The PDK used here is ASAP7 with modified .lib files: the timing, capacitance and power values were changed, while the .lef, .gds and wire RC files are unchanged. All results below are for the modified .lib, and differ from what the original PDK gives.

==> src/rtl/circle_raster_engine.sv <==
// circle_raster_engine: rasterises one circle command per handshake into
// framebuffer pixel writes, filled or outlined, clipped to the screen.
module circle_raster_engine #(
  parameter int FB_WIDTH  = 320,
  parameter int FB_HEIGHT = 180,
  parameter int HW        = 11,
  parameter int VW        = 10,
  parameter int RW        = 8,
  parameter int ADDR_W    = 17,
  parameter int COLOR_W   = 16
) (
  input  logic               clk_in,
  input  logic               rst_in,
  input  logic               data_valid_in,
  output logic               ready_out,
  input  logic [HW-1:0]      hcount_in,
  input  logic [VW-1:0]      vcount_in,
  input  logic [RW-1:0]      radius_in,
  input  logic [COLOR_W-1:0] color_in,
  input  logic               mode_in,
  output logic               data_valid_out,
  input  logic               ready_in,
  output logic [HW-1:0]      hcount_out,
  output logic [VW-1:0]      vcount_out,
  output logic [ADDR_W-1:0]  addr_out,
  output logic [COLOR_W-1:0] color_out,
  output logic               done_out
);

  localparam int CW = ((HW > VW) ? HW : VW) + 2;
  localparam int SW = 2 * (RW + 1);

  typedef enum logic [1:0] {IDLE = 2'd0, SCAN = 2'd1, DRAIN = 2'd2} state_t;

  state_t state_q, state_d;
  logic   done_q;
  logic   accept, issue, stall, pipe_empty, drain_done, last_cand;

  // Latched command and coordinate generator
  logic [RW:0]          cx_lo_q, cy_lo_q;
  logic [RW-1:0]        r_q;
  logic                 mode_q;
  logic [COLOR_W-1:0]   color_q;
  logic signed [CW-1:0] gx_q, gy_q, xmin_q, xmax_q, ymax_q;
  logic signed [CW-1:0] cx_ext, cy_ext, r_ext;

  // Pipeline stages
  logic                 s1_valid_q, s2_valid_q, out_valid_q;
  logic signed [CW-1:0] s1_x_q, s1_y_q;
  logic [SW-1:0]        s1_dx2_q, s1_dy2_q;
  logic [HW-1:0]        s2_x_q, out_x_q;
  logic [VW-1:0]        s2_y_q, out_y_q;
  logic [ADDR_W-1:0]    s2_addr_q, out_addr_q, addr_d;
  logic [COLOR_W-1:0]   out_color_q;

  logic [RW:0]   dx, dy, dx_mag, dy_mag;
  logic [SW-1:0] dx2, dy2, r_op, rm1_op, r2, rm1sq;
  logic [RW-1:0] rm1;
  logic [SW:0]   d2;
  logic          hit, on_screen;

  assign cx_ext = $signed({{(CW-HW){1'b0}}, hcount_in});
  assign cy_ext = $signed({{(CW-VW){1'b0}}, vcount_in});
  assign r_ext  = $signed({{(CW-RW){1'b0}}, radius_in});

  assign stall      = out_valid_q && !ready_in;
  assign accept     = data_valid_in && ready_out;
  assign pipe_empty = !s1_valid_q && !s2_valid_q && !out_valid_q;
  assign last_cand  = (gx_q == xmax_q) && (gy_q == ymax_q);

  // State register and registered completion pulse
  always_ff @(posedge clk_in) begin
    if (rst_in) begin
      state_q <= IDLE;
      done_q  <= 1'b0;
    end else begin
      state_q <= state_d;
      done_q  <= drain_done;
    end
  end

  // Next-state logic
  always_comb begin
    state_d = state_q;
    case (state_q)
      IDLE:    if (accept) state_d = SCAN;
      SCAN:    if (issue && last_cand) state_d = DRAIN;
      DRAIN:   if (pipe_empty) state_d = IDLE;
      default: state_d = IDLE;
    endcase
  end

  // FSM outputs: command ready, candidate issue, drain completion
  always_comb begin
    ready_out  = (state_q == IDLE);
    issue      = (state_q == SCAN) && !stall;
    drain_done = (state_q == DRAIN) && pipe_empty;
  end

  // Command latch and raster-order coordinate walk
  always_ff @(posedge clk_in) begin
    if (rst_in) begin
      cx_lo_q <= '0;
      cy_lo_q <= '0;
      r_q     <= '0;
      mode_q  <= 1'b0;
      color_q <= '0;
      gx_q    <= '0;
      gy_q    <= '0;
      xmin_q  <= '0;
      xmax_q  <= '0;
      ymax_q  <= '0;
    end else if (accept) begin
      cx_lo_q <= hcount_in[RW:0];
      cy_lo_q <= vcount_in[RW:0];
      r_q     <= radius_in;
      mode_q  <= mode_in;
      color_q <= color_in;
      gx_q    <= cx_ext - r_ext;
      gy_q    <= cy_ext - r_ext;
      xmin_q  <= cx_ext - r_ext;
      xmax_q  <= cx_ext + r_ext;
      ymax_q  <= cy_ext + r_ext;
    end else if (issue) begin
      if (gx_q == xmax_q) begin
        gx_q <= xmin_q;
        gy_q <= gy_q + $signed(CW'(1));
      end else begin
        gx_q <= gx_q + $signed(CW'(1));
      end
    end
  end

  // Stage 1 offsets and squares. |dx| <= r always fits RW+1 signed bits,
  // so the difference is taken modulo 2^(RW+1) on the low coordinate bits.
  always_comb begin
    dx     = gx_q[RW:0] - cx_lo_q;
    dy     = gy_q[RW:0] - cy_lo_q;
    dx_mag = dx[RW] ? -dx : dx;
    dy_mag = dy[RW] ? -dy : dy;
    dx2    = {{(RW+1){1'b0}}, dx_mag} * {{(RW+1){1'b0}}, dx_mag};
    dy2    = {{(RW+1){1'b0}}, dy_mag} * {{(RW+1){1'b0}}, dy_mag};
  end

  // Stage 2 coverage test, clipping and linear address
  always_comb begin
    r_op      = {{(RW+2){1'b0}}, r_q};
    rm1       = r_q - 1'b1;
    rm1_op    = {{(RW+2){1'b0}}, rm1};
    r2        = r_op * r_op;
    rm1sq     = rm1_op * rm1_op;
    d2        = {1'b0, s1_dx2_q} + {1'b0, s1_dy2_q};
    hit       = (d2 <= {1'b0, r2}) &&
                (!mode_q || (r_q == '0) || (d2 > {1'b0, rm1sq}));
    on_screen = !s1_x_q[CW-1] && !s1_y_q[CW-1] &&
                (s1_x_q < $signed(CW'(FB_WIDTH))) &&
                (s1_y_q < $signed(CW'(FB_HEIGHT)));
    addr_d    = ADDR_W'(s1_y_q[VW-1:0]) * ADDR_W'(FB_WIDTH) +
                ADDR_W'(s1_x_q[HW-1:0]);
  end

  // Lock-step pipeline advance; everything freezes while the output stalls
  always_ff @(posedge clk_in) begin
    if (rst_in) begin
      s1_valid_q  <= 1'b0;
      s1_x_q      <= '0;
      s1_y_q      <= '0;
      s1_dx2_q    <= '0;
      s1_dy2_q    <= '0;
      s2_valid_q  <= 1'b0;
      s2_x_q      <= '0;
      s2_y_q      <= '0;
      s2_addr_q   <= '0;
      out_valid_q <= 1'b0;
      out_x_q     <= '0;
      out_y_q     <= '0;
      out_addr_q  <= '0;
      out_color_q <= '0;
    end else if (!stall) begin
      s1_valid_q  <= issue;
      s1_x_q      <= gx_q;
      s1_y_q      <= gy_q;
      s1_dx2_q    <= dx2;
      s1_dy2_q    <= dy2;
      s2_valid_q  <= s1_valid_q && hit && on_screen;
      s2_x_q      <= s1_x_q[HW-1:0];
      s2_y_q      <= s1_y_q[VW-1:0];
      s2_addr_q   <= addr_d;
      out_valid_q <= s2_valid_q;
      if (s2_valid_q) begin
        out_x_q     <= s2_x_q;
        out_y_q     <= s2_y_q;
        out_addr_q  <= s2_addr_q;
        out_color_q <= color_q;
      end
    end
  end

  assign data_valid_out = out_valid_q;
  assign hcount_out     = out_x_q;
  assign vcount_out     = out_y_q;
  assign addr_out       = out_addr_q;
  assign color_out      = out_color_q;
  assign done_out       = done_q;

endmodule

==> config.mk <==
export PLATFORM = asap7
export DESIGN_NAME = circle_raster_engine
export DESIGN_NICKNAME = d
export VERILOG_FILES = /design/src/rtl/circle_raster_engine.sv
export SDC_FILE = /design/constraint.sdc
export NUM_CORES = 1
export LEC_CHECK = 0
export BUFFER_PORTS_ARGS = -buffer_cell BUFx2_ASAP7_75t_R
export CAP_MARGIN = 5
export CORE_MARGIN = 1.5
export CORE_UTILIZATION = 60
export CORNER = WC
export DETAILED_ROUTE_END_ITERATION = 12
export PLACE_DENSITY = 0.86
export SYNTH_ARGS = -nofsm -noshare
export SYNTH_HDL_FRONTEND = slang
export SYNTH_SLANG_ARGS = --single-unit
export WC_NLDM_LIB_FILES = /design/modified/asap7sc7p5t_AO_RVT_SS_nldm_211120.lib /design/modified/asap7sc7p5t_INVBUF_RVT_SS_nldm_220122.lib /design/modified/asap7sc7p5t_OA_RVT_SS_nldm_211120.lib /design/modified/asap7sc7p5t_SIMPLE_RVT_SS_nldm_211120.lib /design/modified/asap7sc7p5t_SEQ_RVT_SS_nldm_220123.lib
==> constraint.sdc <==
# times in ps, capacitances in fF
create_clock -name clk_in -period 7840 [get_ports clk_in]
set_input_delay 784 -clock clk_in [delete_from_list [all_inputs] [get_ports clk_in]]
set_output_delay 784 -clock clk_in [all_outputs]
set_load 2 [all_outputs]
==> asap7_excerpts/config.mk <==
# Excerpt of asap7/config.mk
# A value set with ?= is a default, which the design's own settings replace.
export DONT_USE_CELLS          = *x1p*_ASAP7* *xp*_ASAP7*
export DONT_USE_CELLS          += SDF* ICG*
export PLACE_DENSITY ?= 0.60
export MIN_ROUTING_LAYER       ?= M2
export MIN_CLK_ROUTING_LAYER   ?= M4
export MAX_ROUTING_LAYER       ?= M7
==> asap7_excerpts/tech.lef <==
# Excerpt of asap7/lef/asap7_tech_1x_201209.lef
LAYER M1
  TYPE ROUTING ;
  DIRECTION VERTICAL ;
  PITCH 0.036 ;
  WIDTH 0.018 ;
END M1
LAYER M2
  TYPE ROUTING ;
  DIRECTION HORIZONTAL ;
  WIDTH 0.018 ;
  PITCH 0.045 0.036 ;
END M2
LAYER M3
  TYPE ROUTING ;
  DIRECTION VERTICAL ;
  PITCH 0.036 ;
  WIDTH 0.018 ;
END M3
LAYER M4
  TYPE ROUTING ;
  DIRECTION HORIZONTAL ;
  PITCH 0.048 ;
  WIDTH 0.024 ;
END M4
LAYER M5
  TYPE ROUTING ;
  DIRECTION VERTICAL ;
  PITCH 0.048 ;
  WIDTH 0.024 ;
END M5
LAYER M6
  TYPE ROUTING ;
  DIRECTION HORIZONTAL ;
  PITCH 0.064 ;
  WIDTH 0.032 ;
END M6
LAYER M7
  TYPE ROUTING ;
  DIRECTION VERTICAL ;
  PITCH 0.064 ;
  WIDTH 0.032 ;
  TYPE ROUTING ;
  DIRECTION VERTICAL ;
END M7
# Excerpt of asap7/lef/asap7sc7p5t_28_R_1x_220121a.lef
SITE asap7sc7p5t
  CLASS CORE ;
  SIZE 0.054 BY 0.270 ;
END asap7sc7p5t
==> asap7_excerpts/setRC.tcl <==
# Excerpt of asap7/setRC.tcl
# kohm/um and fF/um, for estimates until the routed wires are extracted.
set_layer_rc -layer M2 -resistance 4.62311E-02 -capacitance 1.84542E-01
set_layer_rc -layer M3 -resistance 3.63251E-02 -capacitance 1.53955E-01
set_layer_rc -layer M4 -resistance 2.03083E-02 -capacitance 1.89434E-01
set_layer_rc -layer M5 -resistance 1.93005E-02 -capacitance 1.71593E-01
set_layer_rc -layer M6 -resistance 1.18619E-02 -capacitance 1.76146E-01
set_layer_rc -layer M7 -resistance 1.25311E-02 -capacitance 1.47030E-01
set_wire_rc -signal -resistance 3.23151E-02 -capacitance 1.73323E-01
set_wire_rc -clock -resistance 5.13971E-02 -capacitance 1.44549E-01
==> asap7_excerpts/modified/cells.lib <==
/* modified .lib (not the original values) */
/* An excerpt, not the whole library; the values are the modified ones that the flow read. Cells:
   for some kinds of gate, the type with the most instances after synthesis of the first run. It
   also covers part of the worst setup path after synthesis of the first run. Delay tables are given
   for some arcs of that path, cut to the rows and columns near its slews and loads. Where several
   tables fit an arc's edges, the slowest sets its delay; tables that set no delay on this path are
   left out. Further tables are examples, with their first few index points only. Units and nominal
   conditions, the same in each file, are given once. Other cells, attributes and tables are
   omitted. */
/* /design/modified/asap7sc7p5t_AO_RVT_SS_nldm_211120.lib (modified) */
library (asap7sc7p5t_AO_RVT_SS_nldm_211120) {
  delay_model : table_lookup;
  capacitive_load_unit (1,ff);
  leakage_power_unit : "1pW";
  time_unit : "1ps";
  voltage_unit : "1V";
  input_threshold_pct_fall : 50;
  input_threshold_pct_rise : 50;
  nom_voltage : 0.63;
  output_threshold_pct_fall : 50;
  output_threshold_pct_rise : 50;
  slew_lower_threshold_pct_fall : 10;
  slew_lower_threshold_pct_rise : 10;
  slew_upper_threshold_pct_fall : 90;
  slew_upper_threshold_pct_rise : 90;
  lu_table_template (delay_template_7x7_x1) {
    variable_1 : input_net_transition;
    variable_2 : total_output_net_capacitance;
  }
  cell (AO21x1_ASAP7_75t_R) {
    area : 0.08748;
    leakage_power () {
      value : 1834.91;
    }
    pin (Y) {
      direction : output;
      function : "(A1 * A2) + (B)";
      timing () {
        related_pin : "A1";
        timing_sense : positive_unate;
        timing_type : combinational;
        cell_fall (delay_template_7x7_x1) {
          index_1 ("20, 40");
          index_2 ("0.72, 1.44");
          values ( \
            "48.8896, 55.535", \
            "57.512, 64.1991" \
          );
        }
      }
    }
    pin (A1) {
      direction : input;
      capacitance : 0.591682;
    }
    pin (A2) {
      direction : input;
      capacitance : 0.60749;
    }
    pin (B) {
      direction : input;
      capacitance : 0.608512;
    }
  }
}
/* /design/modified/asap7sc7p5t_INVBUF_RVT_SS_nldm_220122.lib (modified) */
library (asap7sc7p5t_INVBUF_RVT_SS_nldm_211120) {
  lu_table_template (delay_template_7x7_x1) {
    variable_1 : input_net_transition;
    variable_2 : total_output_net_capacitance;
  }
  cell (BUFx2_ASAP7_75t_R) {
    area : 0.0729;
    leakage_power () {
      value : 2640.26;
    }
    pin (Y) {
      direction : output;
      function : "A";
      timing () {
        related_pin : "A";
        timing_sense : positive_unate;
        timing_type : combinational;
        cell_rise (delay_template_7x7_x1) {
          index_1 ("10, 20, 40");
          index_2 ("5.76, 11.52, 23.04");
          values ( \
            "61.3683, 89.3262, 144.29", \
            "66.8115, 94.6597, 149.791", \
            "76.9949, 104.718, 159.864" \
          );
        }
      }
    }
    pin (A) {
      direction : input;
      capacitance : 0.622995;
    }
  }
  cell (INVx1_ASAP7_75t_R) {
    area : 0.04374;
    leakage_power () {
      value : 594.013;
    }
    pin (Y) {
      direction : output;
      function : "!A";
      timing () {
        related_pin : "A";
        timing_sense : negative_unate;
        timing_type : combinational;
        cell_rise (delay_template_7x7_x1) {
          index_1 ("80, 160");
          index_2 ("1.44, 2.88, 5.76");
          values ( \
            "43.9218, 60.9073, 86.057", \
            "58.3904, 82.1238, 117.389" \
          );
        }
      }
    }
    pin (A) {
      direction : input;
      capacitance : 0.54404;
    }
  }
}
/* /design/modified/asap7sc7p5t_OA_RVT_SS_nldm_211120.lib (modified) */
library (asap7sc7p5t_OA_RVT_SS_nldm_211120) {
  lu_table_template (delay_template_7x7_x1) {
    variable_1 : input_net_transition;
    variable_2 : total_output_net_capacitance;
  }
  power_lut_template (power_template_7x7_x1) {
    variable_1 : input_transition_time;
    variable_2 : total_output_net_capacitance;
  }
  cell (OA211x2_ASAP7_75t_R) {
    area : 0.11664;
    leakage_power () {
      value : 3748.68;
    }
    pin (Y) {
      direction : output;
      function : "(A1 * B * C) + (A2 * B * C)";
      internal_power () {
        related_pin : "C";
        when : "(!A1 * A2 * B)";
        rise_power (power_template_7x7_x1) {
          index_1 ("5, 10");
          index_2 ("1.44, 2.88, 5.76");
          values ( \
            "0.131226, 0.134665, 0.139554", \
            "0.130609, 0.134058, 0.138992" \
          );
        }
      }
    }
    pin (A1) {
      direction : input;
      capacitance : 0.556597;
    }
    pin (A2) {
      direction : input;
      capacitance : 0.592126;
    }
    pin (B) {
      direction : input;
      capacitance : 0.448879;
    }
    pin (C) {
      direction : input;
      capacitance : 0.461442;
    }
  }
  cell (OA21x2_ASAP7_75t_R) {
    area : 0.10206;
    pin (Y) {
      direction : output;
      function : "(A1 * B) + (A2 * B)";
      timing () {
        related_pin : "B";
        timing_sense : positive_unate;
        timing_type : combinational;
        when : "(A1 * !A2)";
        cell_fall (delay_template_7x7_x1) {
          index_1 ("10, 20, 40, 80");
          index_2 ("1.44, 2.88");
          values ( \
            "40.7638, 47.6281", \
            "46.482, 53.3532", \
            "57.097, 64.0334", \
            "72.7188, 80.0741" \
          );
        }
      }
    }
    pin (A1) {
      direction : input;
      capacitance : 0.630996;
    }
    pin (A2) {
      direction : input;
      capacitance : 0.667797;
    }
    pin (B) {
      direction : input;
      capacitance : 0.653878;
    }
  }
}
/* /design/modified/asap7sc7p5t_SIMPLE_RVT_SS_nldm_211120.lib (modified) */
library (asap7sc7p5t_SIMPLE_RVT_SS_nldm_211120) {
  lu_table_template (delay_template_7x7_x1) {
    variable_1 : input_net_transition;
    variable_2 : total_output_net_capacitance;
  }
  power_lut_template (power_template_7x7_x1) {
    variable_1 : input_transition_time;
    variable_2 : total_output_net_capacitance;
  }
  cell (AND2x2_ASAP7_75t_R) {
    area : 0.08748;
    leakage_power () {
      value : 2890.83;
    }
    pin (Y) {
      direction : output;
      function : "(A * B)";
      timing () {
        related_pin : "A";
        timing_sense : positive_unate;
        timing_type : combinational;
        cell_fall (delay_template_7x7_x1) {
          index_1 ("20, 40, 80");
          index_2 ("1.44, 2.88");
          values ( \
            "36.2996, 41.2413", \
            "44.0039, 48.927", \
            "56.6178, 61.7852" \
          );
        }
      }
    }
    pin (A) {
      direction : input;
      capacitance : 0.50567;
    }
    pin (B) {
      direction : input;
      capacitance : 0.554138;
    }
  }
  cell (FAx1_ASAP7_75t_R) {
    area : 0.20412;
    leakage_power () {
      value : 2759.11;
    }
    pin (CON) {
      direction : output;
      function : "(!A * !B) + (!A * !CI) + (!B * !CI)";
      timing () {
        related_pin : "CI";
        timing_sense : negative_unate;
        timing_type : combinational;
        when : "(!A * B)";
        cell_rise (delay_template_7x7_x1) {
          index_1 ("10, 20");
          index_2 ("1.44, 2.88");
          values ( \
            "65.2289, 96.4147", \
            "69.7815, 101.124" \
          );
        }
      }
    }
    pin (SN) {
      direction : output;
      function : "(A * B * !CI) + (A * !B * CI) + (!A * B * CI) + (!A * !B * !CI)";
    }
    pin (A) {
      direction : input;
      capacitance : 1.71505;
    }
    pin (B) {
      direction : input;
      capacitance : 1.87657;
    }
    pin (CI) {
      direction : input;
      capacitance : 1.42402;
    }
  }
  cell (NAND2x1_ASAP7_75t_R) {
    area : 0.08748;
    leakage_power () {
      value : 917.91;
    }
    pin (Y) {
      direction : output;
      function : "(!A) + (!B)";
      timing () {
        related_pin : "A";
        timing_sense : negative_unate;
        timing_type : combinational;
        cell_rise (delay_template_7x7_x1) {
          index_1 ("80, 160, 320");
          index_2 ("0.72, 1.44");
          values ( \
            "45.649, 55.0249", \
            "62.0132, 74.8768", \
            "84.8579, 102.215" \
          );
        }
      }
    }
    pin (A) {
      direction : input;
      capacitance : 1.08213;
    }
    pin (B) {
      direction : input;
      capacitance : 1.0816;
    }
  }
  cell (NOR2x1_ASAP7_75t_R) {
    area : 0.08748;
    leakage_power () {
      value : 1825.92;
    }
    pin (Y) {
      direction : output;
      function : "(!A * !B)";
      timing () {
        related_pin : "B";
        timing_sense : negative_unate;
        timing_type : combinational;
        cell_fall (delay_template_7x7_x1) {
          index_1 ("80, 160, 320");
          index_2 ("1.44, 2.88");
          values ( \
            "56.7053, 74.6634", \
            "77.9765, 103.283", \
            "108.361, 143.337" \
          );
        }
      }
    }
    pin (A) {
      direction : input;
      capacitance : 1.25987;
    }
    pin (B) {
      direction : input;
      capacitance : 1.28058;
    }
  }
  cell (OR3x1_ASAP7_75t_R) {
    area : 0.08748;
    leakage_power () {
      value : 1958.84;
    }
    pin (Y) {
      direction : output;
      function : "(A) + (B) + (C)";
      timing () {
        related_pin : "A";
        timing_sense : positive_unate;
        timing_type : combinational;
        cell_rise (delay_template_7x7_x1) {
          index_1 ("5, 10");
          index_2 ("0.72, 1.44, 2.88");
          values ( \
            "17.7107, 22.1975, 30.7951", \
            "19.3163, 23.8251, 32.4632" \
          );
        }
      }
    }
    pin (A) {
      direction : input;
      capacitance : 0.52172;
    }
    pin (B) {
      direction : input;
      capacitance : 0.485358;
    }
    pin (C) {
      direction : input;
      capacitance : 0.485853;
    }
  }
  cell (TIELOx1_ASAP7_75t_R) {
    area : 0.04374;
    leakage_power () {
      value : 1.37643;
    }
    pin (L) {
      direction : output;
      function : "0";
    }
  }
  cell (XNOR2x2_ASAP7_75t_R) {
    area : 0.16038;
    leakage_power () {
      value : 3739.15;
    }
    pin (Y) {
      direction : output;
      function : "(A * B) + (!A * !B)";
      timing () {
        related_pin : "B";
        timing_sense : negative_unate;
        timing_type : combinational;
        when : "!A";
        cell_rise (delay_template_7x7_x1) {
          index_1 ("10, 20, 40");
          index_2 ("1.44, 2.88");
          values ( \
            "60.0313, 67.2067", \
            "64.0898, 71.2541", \
            "71.7953, 78.9717" \
          );
        }
      }
      internal_power () {
        related_pin : "B";
        when : "!A";
        rise_power (power_template_7x7_x1) {
          index_1 ("5, 10, 20");
          index_2 ("1.44, 2.88, 5.76");
          values ( \
            "0.341588, 0.346461, 0.351179", \
            "0.338462, 0.343233, 0.347969", \
            "0.335379, 0.340178, 0.344937" \
          );
        }
      }
    }
    pin (A) {
      direction : input;
      capacitance : 1.19991;
    }
    pin (B) {
      direction : input;
      capacitance : 1.14219;
    }
  }
}
/* /design/modified/asap7sc7p5t_SEQ_RVT_SS_nldm_220123.lib (modified) */
library (asap7sc7p5t_SEQ_RVT_SS_nldm_220123) {
  lu_table_template (delay_template_7x7) {
    variable_1 : input_net_transition;
    variable_2 : total_output_net_capacitance;
  }
  power_lut_template (passive_power_template_7x1) {
    variable_1 : input_transition_time;
  }
  cell (DFFHQNx1_ASAP7_75t_R) {
    area : 0.2916;
    leakage_power () {
      value : 5131.63;
    }
    pin (QN) {
      direction : output;
      function : "IQN";
      timing () {
        related_pin : "CLK";
        timing_sense : non_unate;
        timing_type : rising_edge;
        cell_fall (delay_template_7x7) {
          index_1 ("5, 10");
          index_2 ("0.72, 1.44");
          values ( \
            "89.6263, 100.427", \
            "91.9831, 102.778" \
          );
        }
      }
    }
    pin (CLK) {
      direction : input;
      capacitance : 0.513634;
      internal_power () {
        when : "(!D * !QN)";
        fall_power (passive_power_template_7x1) {
          index_1 ("5, 10, 20");
          values ( \
            "0.437763, 0.435723, 0.431749" \
          );
        }
      }
    }
    pin (D) {
      direction : input;
      capacitance : 0.603435;
    }
    ff (IQN,IQNN) {
      clocked_on : "CLK";
      next_state : "!D";
    }
  }
}
(results with the modified .lib)
**Word-level counts from Yosys, hierarchy flattened**

Index checks and enable logic that the tools add are counted.

- Register bits: 268
- Input bits: 50
- Output and inout bits: 57
- Word-level logic and storage cells: 99

- $add $sub $neg: 13
- $mul: 5
- Order comparisons: 4
- Equality and inequality tests: 7
- Mux-type cells: 12
- Bitwise logic cells: 1
- Reductions and logical operators: 31

Operator list:

| operator | count |
|---|---|
| 2-to-1 mux 13 bit | 6 |
| multiplier 9 x 9 -> 18 bit | 2 |
| multiplier 8 x 8 -> 16 bit | 2 |
| adder 13 x 2 -> 13 bit (second input constant) | 2 |
| == test 13 bit | 2 |
| adder 18 x 18 -> 19 bit | 1 |
| > comparator 19 x 16 -> 1 bit | 1 |
| less-or-equal comparator 19 x 16 -> 1 bit | 1 |
| 2-to-1 mux 9 bit | 2 |
| negator 9 bit | 2 |
| subtractor 9 bit | 2 |
| adder 17 x 11 -> 17 bit | 1 |
| logical AND 1 bit | 14 |
| less-than comparator 13 x 10 -> 1 bit (second input constant) | 1 |
| less-than comparator 13 x 9 -> 1 bit (second input constant) | 1 |
| adder 11 x 8 -> 12 bit | 1 |
| subtractor 11 x 8 -> 12 bit | 1 |
| adder 10 x 8 -> 11 bit | 1 |
| multiplier 10 x 3 -> 11 bit (second input constant) | 1 |
| subtractor 10 x 8 -> 11 bit | 1 |
| zero test 1 bit | 8 |
| zero test 8 bit | 1 |
| subtractor 8 x 1 -> 8 bit (second input constant) | 1 |
| 2-to-1 mux 2 bit | 3 |
| other kinds (11) | 15 |

**Longest topological paths before layout**

Gate-level depths: netlist of the first run.

- Depth after elaboration: 7
- Gate-level depth with buffers: 33
- Mapped depth without buffers: 30

**Least setup slack after synthesis of the first run**

OpenSTA, ideal clock, no wires.

- Kind: register to register
- Start point: register gx_q[0]
- End point: register s1_dx2_q[14]
- Library setup time: 14.1 ps
- Arrival: 2765.4 ps
- Required time: 7825.9 ps
- Path slack: 5060.5 ps
- Cell stages (with the launch flop): 26
- Buffers on the path: 2
- Clock period less this slack: 2779.5 ps
- Cell sequence: DFFHQNx1 > BUFx2 > AND2x2 > FAx1 > FAx1 > NAND2x1 > NOR2x1 > AND3x1 > AO21x1 > XNOR2x2 > BUFx2 > AND2x2 > FAx1 > FAx1 > MAJx2 > FAx1 > INVx1 > FAx1 > MAJx2 > MAJx2 > MAJx2 > AO21x1 > OA21x2 > NOR2x1 > XNOR2x2 > OA211x2

- Longest elaborated chain between the ends: 4

RTL lines:

| element | line | source |
|---|---|---|
| start: declaration | 44 | `logic signed [CW-1:0] gx_q, gy_q, xmin_q, xmax_q, ymax_q;` |
| start signal: assignment | 119 | `gx_q <= cx_ext - r_ext;` |
| start signal: assignment | 126 | `gx_q <= xmin_q;` |
| start signal: assignment | 129 | `gx_q <= gx_q + $signed(CW'(1));` |
| subtractor 9 bit * | 137 | `dx = gx_q[RW:0] - cx_lo_q;` |
| negator 9 bit | 139 | `dx_mag = dx[RW] ? -dx : dx;` |
| 2-to-1 mux 9 bit * | 139 |  |
| multiplier 9 x 9 -> 18 bit * | 141 | `dx2 = {{(RW+1){1'b0}}, dx_mag} * {{(RW+1){1'b0}}, dx_mag};` |
| end signal: assignment | 168 | `s1_dx2_q <= '0;` |
| end signal: assignment | 183 | `s1_dx2_q <= dx2;` |
| end: declaration | 50 | `logic [SW-1:0] s1_dx2_q, s1_dy2_q;` |

Every way passes the cells marked *; elsewhere a longest branch is shown, timed or not.
A chain may end at the register's enable or synchronous reset.

**Worst setup path in the final report of the first run**

- Start point: register gx_q[1]
- End point: register s1_dx2_q[14]

The elaborated chain is that of the path after synthesis.

**The excerpt's cells in the synthesized netlist of the first run**

Instances and area:

| library cell | count | total area (sq um) |
|---|---|---|
| INVx1 | 281 | 12.291 |
| DFFHQNx1 | 247 | 72.025 |
| NAND2x1 | 247 | 21.608 |
| OA211x2 | 214 | 24.961 |
| XNOR2x2 | 145 | 23.255 |
| BUFx2 | 138 | 10.060 |
| AND2x2 | 104 | 9.098 |
| FAx1 | 102 | 20.820 |
| AO21x1 | 99 | 8.661 |
| NOR2x1 | 90 | 7.873 |
| OA21x2 | 66 | 6.736 |
| OR3x1 | 61 | 5.336 |
| TIELOx1 | 1 | 0.044 |
| other types (38) | 529 | 66.776 |
| all cells | 2324 | 289.544 |

**Slew, load and delay along the worst setup path after synthesis of the first run**

OpenSTA, ideal clock, no wires.

- Kind: register to register
- Clock arrival at the launching flip-flop: 0.0 ps

Arc by arc:

| library cell | timing arc | transitions | slew at the input (ps) | load capacitance (fF) | cell delay (ps) |
|---|---|---|---|---|---|
| DFFHQNx1 | CLK->QN | rise->fall | 0.0 | 0.62 | 85.8 |
| BUFx2 | A->Y | fall->fall | 38.1 | 9.02 | 89.4 |
| AND2x2 | A->Y | fall->fall | 76.5 | 1.42 | 55.5 |
| FAx1 | CI->CON | fall->rise | 18.4 | 2.32 | 88.2 |
| FAx1 | CI->SN | rise->fall | 172.1 | 4.78 | 385.2 |
| NAND2x1 | A->Y | fall->rise | 282.3 | 1.28 | 92.2 |
| NOR2x1 | B->Y | rise->fall | 105.2 | 2.68 | 80.9 |
| AND3x1 | B->Y | fall->fall | 83.2 | 3.25 | 57.6 |
| AO21x1 | A2->Y | fall->fall | 41.7 | 1.03 | 58.7 |
| XNOR2x2 | B->Y | fall->rise | 26.9 | 1.13 | 65.2 |
| BUFx2 | A->Y | rise->rise | 24.4 | 6.45 | 72.4 |
| AND2x2 | B->Y | rise->rise | 76.2 | 3.07 | 56.1 |
| [... 4 more ...] | n/a | n/a | n/a | n/a | n/a |
| FAx1 | A->CON | fall->rise | 40.1 | 4.46 | 146.5 |
| FAx1 | CON->SN | rise->fall | 287.4 | 1.82 | 126.7 |
| INVx1 | A->Y | fall->rise | 158.1 | 2.45 | 74.6 |
| FAx1 | B->CON | rise->fall | 93.2 | 2.09 | 105.6 |
| MAJx2 | C->Y | fall->fall | 120.1 | 0.90 | 107.0 |
| MAJx2 | C->Y | fall->fall | 39.9 | 3.17 | 96.1 |
| MAJx2 | C->Y | fall->fall | 57.4 | 0.58 | 86.4 |
| AO21x1 | A1->Y | fall->fall | 36.3 | 0.65 | 55.2 |
| OA21x2 | B->Y | fall->fall | 21.5 | 2.47 | 52.2 |
| NOR2x1 | B->Y | fall->rise | 42.8 | 2.27 | 53.7 |
| XNOR2x2 | A->Y | rise->fall | 72.4 | 0.59 | 90.4 |
| OA211x2 | A2->Y | fall->fall | 21.4 | 0.60 | 75.4 |

- Arrival: 2765.4 ps
- Required time: 7825.9 ps
- Path slack: 5060.5 ps

(results with the modified .lib)
==> metrics.csv, run 1 <==
stage,metric,value,unit
status,status,completed,
min_path,Hold Path Class,reg -> reg,
placement,dpl hpwl,4450,um
clock_network,clock root buffer,BUFx8,
sta,FMAX,367,MHz
power,Clock power frac,6.2,%
power,Tot Pwr,280,uW
synth,"area leader, netlist",DFFHQNx1,
die,Die X,25.0,um
die,Core ar.,474,um^2
min_path,WHS Path Cells,1,
final_layout,n_diodes,0,
clock_network,Clock transition at path regs,42,ps
final_layout,Area growth syn-to-layout,3.46,%
synth,Simple-Gate Fraction of Synth Area,20.9,%
synth,area share of the largest cell type after synthesis,24.9,%
grt,total track usage,10.9,%
grt,first-pass GRT wire length,9120,um
power,VDD IR max,0.842,mV
placement,GPL Wtd Cong,0.609,
power,net switching power,137,uW
clock_network,CTS tree,built,
detailed_routing,Vias,20404,
detailed_routing,top routing layer in use,M7,
final_layout,Layout Cells excl Fill,2512,
power,Sequential Power Share,14.7,%
power,PD cells,934,nW/um^2
synth,Adder-Cell Fraction of Synth Area,11.0,%
synth,syn_nets,2476,
clock_network,# hold bufs at CTS,0,
critical_path,crit start category,flop,
clock_network,TritonCTS buffer count,14,
detailed_routing,Routed M4 length,720,um
grt,pin count of the biggest net entering global routing,77,
synth,number of distinct library cells after synthesis,51,
sta,setup TNS,0,ps
sta,"Hold Vio Cnt, Final",0,
sta,period utilization,34.7,%
sta,final number of setup-violating endpoints,0,
synth,register area share after synthesis,24.9,%
job,maxcap violations,0,
clock_network,postcts setup bufs,0,
critical_path,worst path required time,8021,ps
final_layout,share of cells above drive strength 1,40.8,%
synth,Post-Syn Area,290,um^2
synth,mean post-synth cell area,0.125,um^2
detailed_routing,"wirelength, routed",5760,um
sta,fin crit period,2722,ps
synth,Area contributors post-synth,"DFFHQNx1 25%, OA211x2 8.6%, XNOR2x2 8.0%",
synth,synth cell count leaders,"281 x INVx1, 247 x DFFHQNx1, 247 x NAND2x1",
synth,cell count after synthesis,2324,
clock_network,# resized after CTS,0,
detailed_routing,Final ANT Viol Nets,0,
power,Logic pwr share,79.1,%
die,std cell rows,80,
final_layout,Fillers,2273,
sta,unrepaired setup endpoints after global routing,false,
critical_path,WS Path Type,reg -> reg,
clock_network,CTS max path bufs,3,
synth,Ys Warns,1,
die,DIE AREA,623,um^2
synth,largest family of logic cells by synthesized area,compound AO/OA/AOI/OAI gates,
grt,gr ovfl total,0,
synth,xor-xnor portion of the synthesized cell area,12.5,%
clock_network,clock network latency to the later pin of the worst-skew pair,198,ps
detailed_routing,M3 Wirelength,2850,um
final_layout,Layout Nets,2496,
sta,worst-margin pin slew,312,ps
detailed_routing,DRT Pass-1 Iters,6,
detailed_routing,DR vias/cell,8.12,
placement,port bufs,106,
synth,most frequent cell after synthesis,INVx1,
die,Initial Utilization,61.1,%
die,Die Height,25.0,um
critical_path,r2r worst-path depth,25,
detailed_routing,M2 wire length,2090,um
synth,ys flop type,DFFHQNx1,
sta,Slew headroom,2.48,%
synth,ys async rst share,0,%
detailed_routing,drt wl/cell,2.29,um
critical_path,worst path arrival time,2903,ps
sta,post-route clock skew,21.1,ps
clock_network,CTS H-Tree Depth,1,
clock_network,clock sink count,247,
die,IO Count,107,
sta,Slew Limit Fails,0,
synth,compound-gate portion of the synthesized area,22.2,%
power,Switching Share,48.9,%
synth,Synth Register Bits,247,
grt,vias in the first global route,18262,
critical_path,Worst Path Max Fanout,11,
power,Pint,138,uW
placement,dpl cells,2484,
critical_path,crit path capture type,flop,
power,Leak Pwr,4.72,uW
detailed_routing,initial drt markers,690,
detailed_routing,DRC violation count after routing,0,
power by group through the flow:
stage | Clock [uW] | Combinational, uW | Sequential [uW]
detailed placement | 0 | 219 | 42.4
global placement | 0 | 215 | 42.3
finish | 17.3 | 221 | 41.2
floorplan | 0 | 200 | 40.9
global route | 18.2 | 231 | 41.4
CTS | 17.3 | 220 | 41.2
layout by cell type, fill, tap and decap left out, drive strengths merged, types with 34 or more instances in the layout:
cell / Yosys / routed
OR2: 49 / 49
XNOR2: 149 / 149
XOR2: 76 / 76
NOR2: 90 / 90
AND3: 54 / 54
NAND2: 247 / 247
FA: 102 / 102
AO21: 101 / 101
AOI21: 34 / 34
OA21: 66 / 66
OA211: 214 / 214
MAJ: 83 / 83
OR3: 61 / 61
INV: 285 / 293
OAI21: 39 / 39
BUF: 157 / 176
AND2: 104 / 104
DFFHQN: 247 / 247
worst paths after layout:
check                  to  slack (ps)       start
max          s1_dx2_q[14]        5118     gx_q[1]
min            xmin_q[10]         113  xmin_q[10]
max reg2reg  s1_dx2_q[14]        5118     gx_q[1]
min reg2reg    xmin_q[10]         113  xmin_q[10]
routing by layer:
metal | vias to the layer above | global-route usage (%)
M1 | 7623 | -
M2 | 11274 | 26.8
M3 | 1386 | 22.4
M4 | 115 | 2.43
M5 | 4 | 1.19
M6 | 2 | 0.0196
M7 | - | 0.0451
metrics by stage:
| stage | utilization (%) | hold WS (ps) | setup slack (ps) | cell area (um^2) |
|---|---|---|---|---|
| global route | 63.3 | 121 | 5018 | 300 |
| finish | 63.3 | 113 | 5118 | 300 |
| global placement | 62.1 | 110 | 5076 | 294 |
| CTS | 63.2 | 114 | 5001 | 299 |
| floorplan | - | 107 | 5060 | 290 |
| detailed placement | 62.1 | 113 | 5029 | 294 |
critical path, stage by stage, from the launching register on:
cell      delay [ps]
DFFHQNx1         198
FAx1             159
MAJx2            124
OA21x2            71
FAx1              93
XNOR2x2           98
XNOR2x2           87
INVx1             23
AND3x1            63
AO21x1            65
XNOR2x2          113
AND2x2            60
FAx1             193
FAx1             222
MAJx2            131
FAx1             174
INVx1             80
FAx1             114
MAJx2            110
MAJx2             95
MAJx2             88
AO21x1            56
OA21x2            54
NOR2x1            59
XNOR2x2           93
OA211x2           76
sequential cells by signal, indices dropped and copies added (netlist names), 10 cells and up:
| signal | count |
|---|---|
| gx_q | 13 |
| color_q | 16 |
| s1_dy2_q | 16 |
| xmax_q | 12 |
| hcount_out | 11 |
| gy_q | 13 |
| s2_y_q | 10 |
| s2_addr_q | 11 |
| vcount_out | 10 |
| s2_x_q | 11 |
| addr_out | 11 |
| ymax_q | 11 |
| xmin_q | 11 |
| color_out | 16 |
| s1_dx2_q | 16 |
| s1_x_q | 13 |
| s1_y_q | 13 |
cells by family after synthesis:
family / count (synthesis)
simple gates: 672
compound gates: 552
buf+inv: 442
flops: 247
xor+xnor: 225
fa+ha+maj: 185
other cells: 1
final cells by class:
| class | count | area (um^2) | area share (%) |
|---|---|---|---|
| Clock buffer | 15 | 4.37 | 1.46 |
| Tie cell | 1 | 0.0437 | 0.0146 |
| Multi-Input combinational cell | 1634 | 193 | 64.3 |
| Clock inverter | 9 | 0.962 | 0.321 |
| Tap cell | 160 | 4.67 | 1.56 |
| Timing Repair Buffer | 161 | 12.1 | 4.05 |
| Sequential cell | 247 | 72.1 | 24.1 |
| Inverter | 285 | 12.7 | 4.22 |
No activity file was read; power rests on OpenSTA's default activity.
==> run 2, diff against run 1 <==
Clock period 7840 ps to 2690 ps, I/O delays scaled along.
(results with the modified .lib)
==> metrics.csv, run 2 (synthesized netlist as in run 1, its figures left out) <==
stage,metric,value,unit,change
status,status,completed,,unchanged
sta,FMAX,382,MHz,was 367 MHz
die,DIE AREA,623,um^2,unchanged
die,Die Height,25.0,um,unchanged
min_path,Hold Path Class,reg -> reg,,unchanged
final_layout,"commonest non-fill, non-tap cell in the layout",INVx1,,unchanged
critical_path,"most used cell, CP",FAx1,,unchanged
sta,worst setup margin,71.2,ps,was 5118 ps
clock_network,clock sink count,247,,unchanged
critical_path,Reg2Reg Capture Point,s1_dx2_q[14],,unchanged
clock_network,# hold bufs at CTS,0,,unchanged
sta,period utilization,97.4,%,was 34.7%
final_layout,Layout Cells excl Fill,2517,,"was 2,512"
die,Core ar.,474,um^2,unchanged
die,Initial Utilization,61.1,%,unchanged
sta,final number of setup-violating endpoints,0,,unchanged
min_path,WHS Path Cells,1,,unchanged
critical_path,WP buf/inv,3,,was 2
placement,GPL Wtd Cong,0.614,,was 0.609
sta,fin crit period,2619,ps,was 2722 ps
detailed_routing,"wirelength, routed",5790,um,was 5760 um
sta,Slew headroom,4.20,%,was 2.48%
grt,total track usage,10.9,%,about the same
min_path,Worst Hold Path EP,xmin_q[10],,unchanged
clock_network,Clock transition at path regs,41,ps,was 42 ps
critical_path,worst path required time,2870,ps,was 8021 ps
grt,gr ovfl total,0,,unchanged
final_layout,post-layout util,63.3,%,about the same
die,Die X,25.0,um,unchanged
final_layout,Fillers,2266,,"was 2,273"
grt,vias in the first global route,18331,,"was 18,262"
placement,dpl hpwl,4450,um,about the same
final_layout,Area growth syn-to-layout,3.58,%,was 3.46%
critical_path,worst path arrival time,2799,ps,was 2903 ps
critical_path,flop2flop setup slack,71,ps,was 5118 ps
clock_network,CTS tree,built,,unchanged
clock_network,# resized after CTS,0,,unchanged
critical_path,CP peak stage delay,227,ps,was 222 ps
detailed_routing,Vias,20682,,"was 20,404"
final_layout,n_diodes,0,,unchanged
die,std cell rows,80,,unchanged
sta,"Hold Vio Cnt, Final",0,,unchanged
final_layout,Layout Nets,2501,,"was 2,496"
critical_path,WS Path Type,reg -> reg,,unchanged
grt,first-pass GRT wire length,9180,um,was 9120 um
critical_path,Worst Path Max Fanout,11,,unchanged
detailed_routing,Final ANT Viol Nets,0,,unchanged
clock_network,CTS max path bufs,3,,unchanged
clock_network,clock root buffer,BUFx8,,unchanged
die,IO Count,107,,unchanged
power,PD cells,2710,nW/um^2,was 934 nW/um^2
critical_path,r2r worst-path depth,27,,was 25
detailed_routing,DR vias/cell,8.22,,was 8.12
sta,post-route clock skew,24.1,ps,was 21.1 ps
power,VDD IR max,2.59,mV,was 0.842 mV
sta,setup TNS,0,ps,unchanged
detailed_routing,DRT Pass-1 Iters,4,,was 6
detailed_routing,DRC violation count after routing,0,,unchanged
sta,Slew Limit Fails,0,,unchanged
placement,dpl cells,2485,,"was 2,484"
job,maxcap violations,0,,unchanged
clock_network,TritonCTS buffer count,14,,unchanged
detailed_routing,drt wl/cell,2.30,um,was 2.29 um
placement,port bufs,106,,unchanged
grt,pin count of the biggest net entering global routing,140,,was 77
clock_network,clock network latency to the later pin of the worst-skew pair,205,ps,was 198 ps
sta,worst-margin pin slew,307,ps,was 312 ps
final_layout,most frequent cells in the layout,"283 x INVx1, 247 x NAND2x1, 240 x DFFHQNx1",,"was 282 x INVx1, 247 x NAND2x1, 240 x DFFHQNx1"
placement,DP Worst Slack,-4.57,ps,was 5029 ps
power,Leak Pwr,4.73,uW,was 4.72 uW
clock_network,CTS H-Tree Depth,1,,unchanged
final_layout,share of cells above drive strength 1,40.9,%,was 40.8%
critical_path,crit path capture type,flop,,unchanged
critical_path,"delay-heaviest family, CP",adder cells,,unchanged
critical_path,Slowest cell on crit path,FAx1,,unchanged
min_path,start point of the worst hold path,xmin_q[10],,unchanged
critical_path,crit start category,flop,,unchanged
detailed_routing,initial drt markers,679,,was 690
critical_path,launching point of the worst reg2reg path,cx_lo_q[0],,was gx_q[1]
==> run 2: worst max-delay path by stage <==
| stage | from | to | slack [ps] | cells after the start |
|---|---|---|---|---|
| 2_1_floorplan | gx_q[0] | s1_dx2_q[14] | 11 | 25 |
| 3_3_place_gp | cx_lo_q[0] | s1_dx2_q[14] | 55 | 27 |
| 3_5_place_dp | cx_lo_q[0] | s1_dx2_q[14] | -5 | 27 |
| 4_1_cts | cx_lo_q[0] | s1_dx2_q[14] | 52 | 27 |
| 5_1_grt | cx_lo_q[0] | s1_dx2_q[14] | -7 | 28 |
| 6_report | cx_lo_q[0] | s1_dx2_q[14] | 71 | 27 |
==> run 2: what timing repair did <==
action                                  4_1_cts  5_1_grt
setup buffers                                 1        2
pin swaps                                     2        1
endpoints found under the setup margin        1        1
==> run 2: cell type report <==
type | count | area, um^2 | area share, %
multi-input cells | 1634 | 193 | 64.2
flip-flops and latches | 247 | 72.1 | 24.0
inverters | 285 | 12.7 | 4.22
repair buffers | 166 | 12.6 | 4.20
well taps | 160 | 4.67 | 1.56
clock buffers | 14 | 4.05 | 1.35
clock inverters | 10 | 1.11 | 0.369
tie cells | 1 | 0.0437 | 0.0146
==> run 2: power breakdown <==
group	internal [uW]	leakage, uW	switching, uW
clock network	15.5	0.136	33.9
logic	285	3.52	356
registers	104	1.08	12.9
==> run 2: through the flow <==
step / area, um^2 / power, uW / hold WS [ps]
3_3_place_gp: 294 / 742 / 110
6_report: 300 / 812 / 112
2_1_floorplan: 290 / 695 / 107
4_1_cts: 299 / 806 / 112
3_5_place_dp: 294 / 757 / 112
5_1_grt: 300 / 842 / 118
==> run 2: metal layers <==
layer  share of wire, %  wire, um  vias up  track usage (%)
M1                    -         -     7633                -
M4                   13       740      117             2.40
M2                   35      2040    11380             26.5
M3                   50      2910     1550             22.9
M6                 0.10         6        0                0
M7                    0         0        -                0
M5                  1.6        93        2             1.15
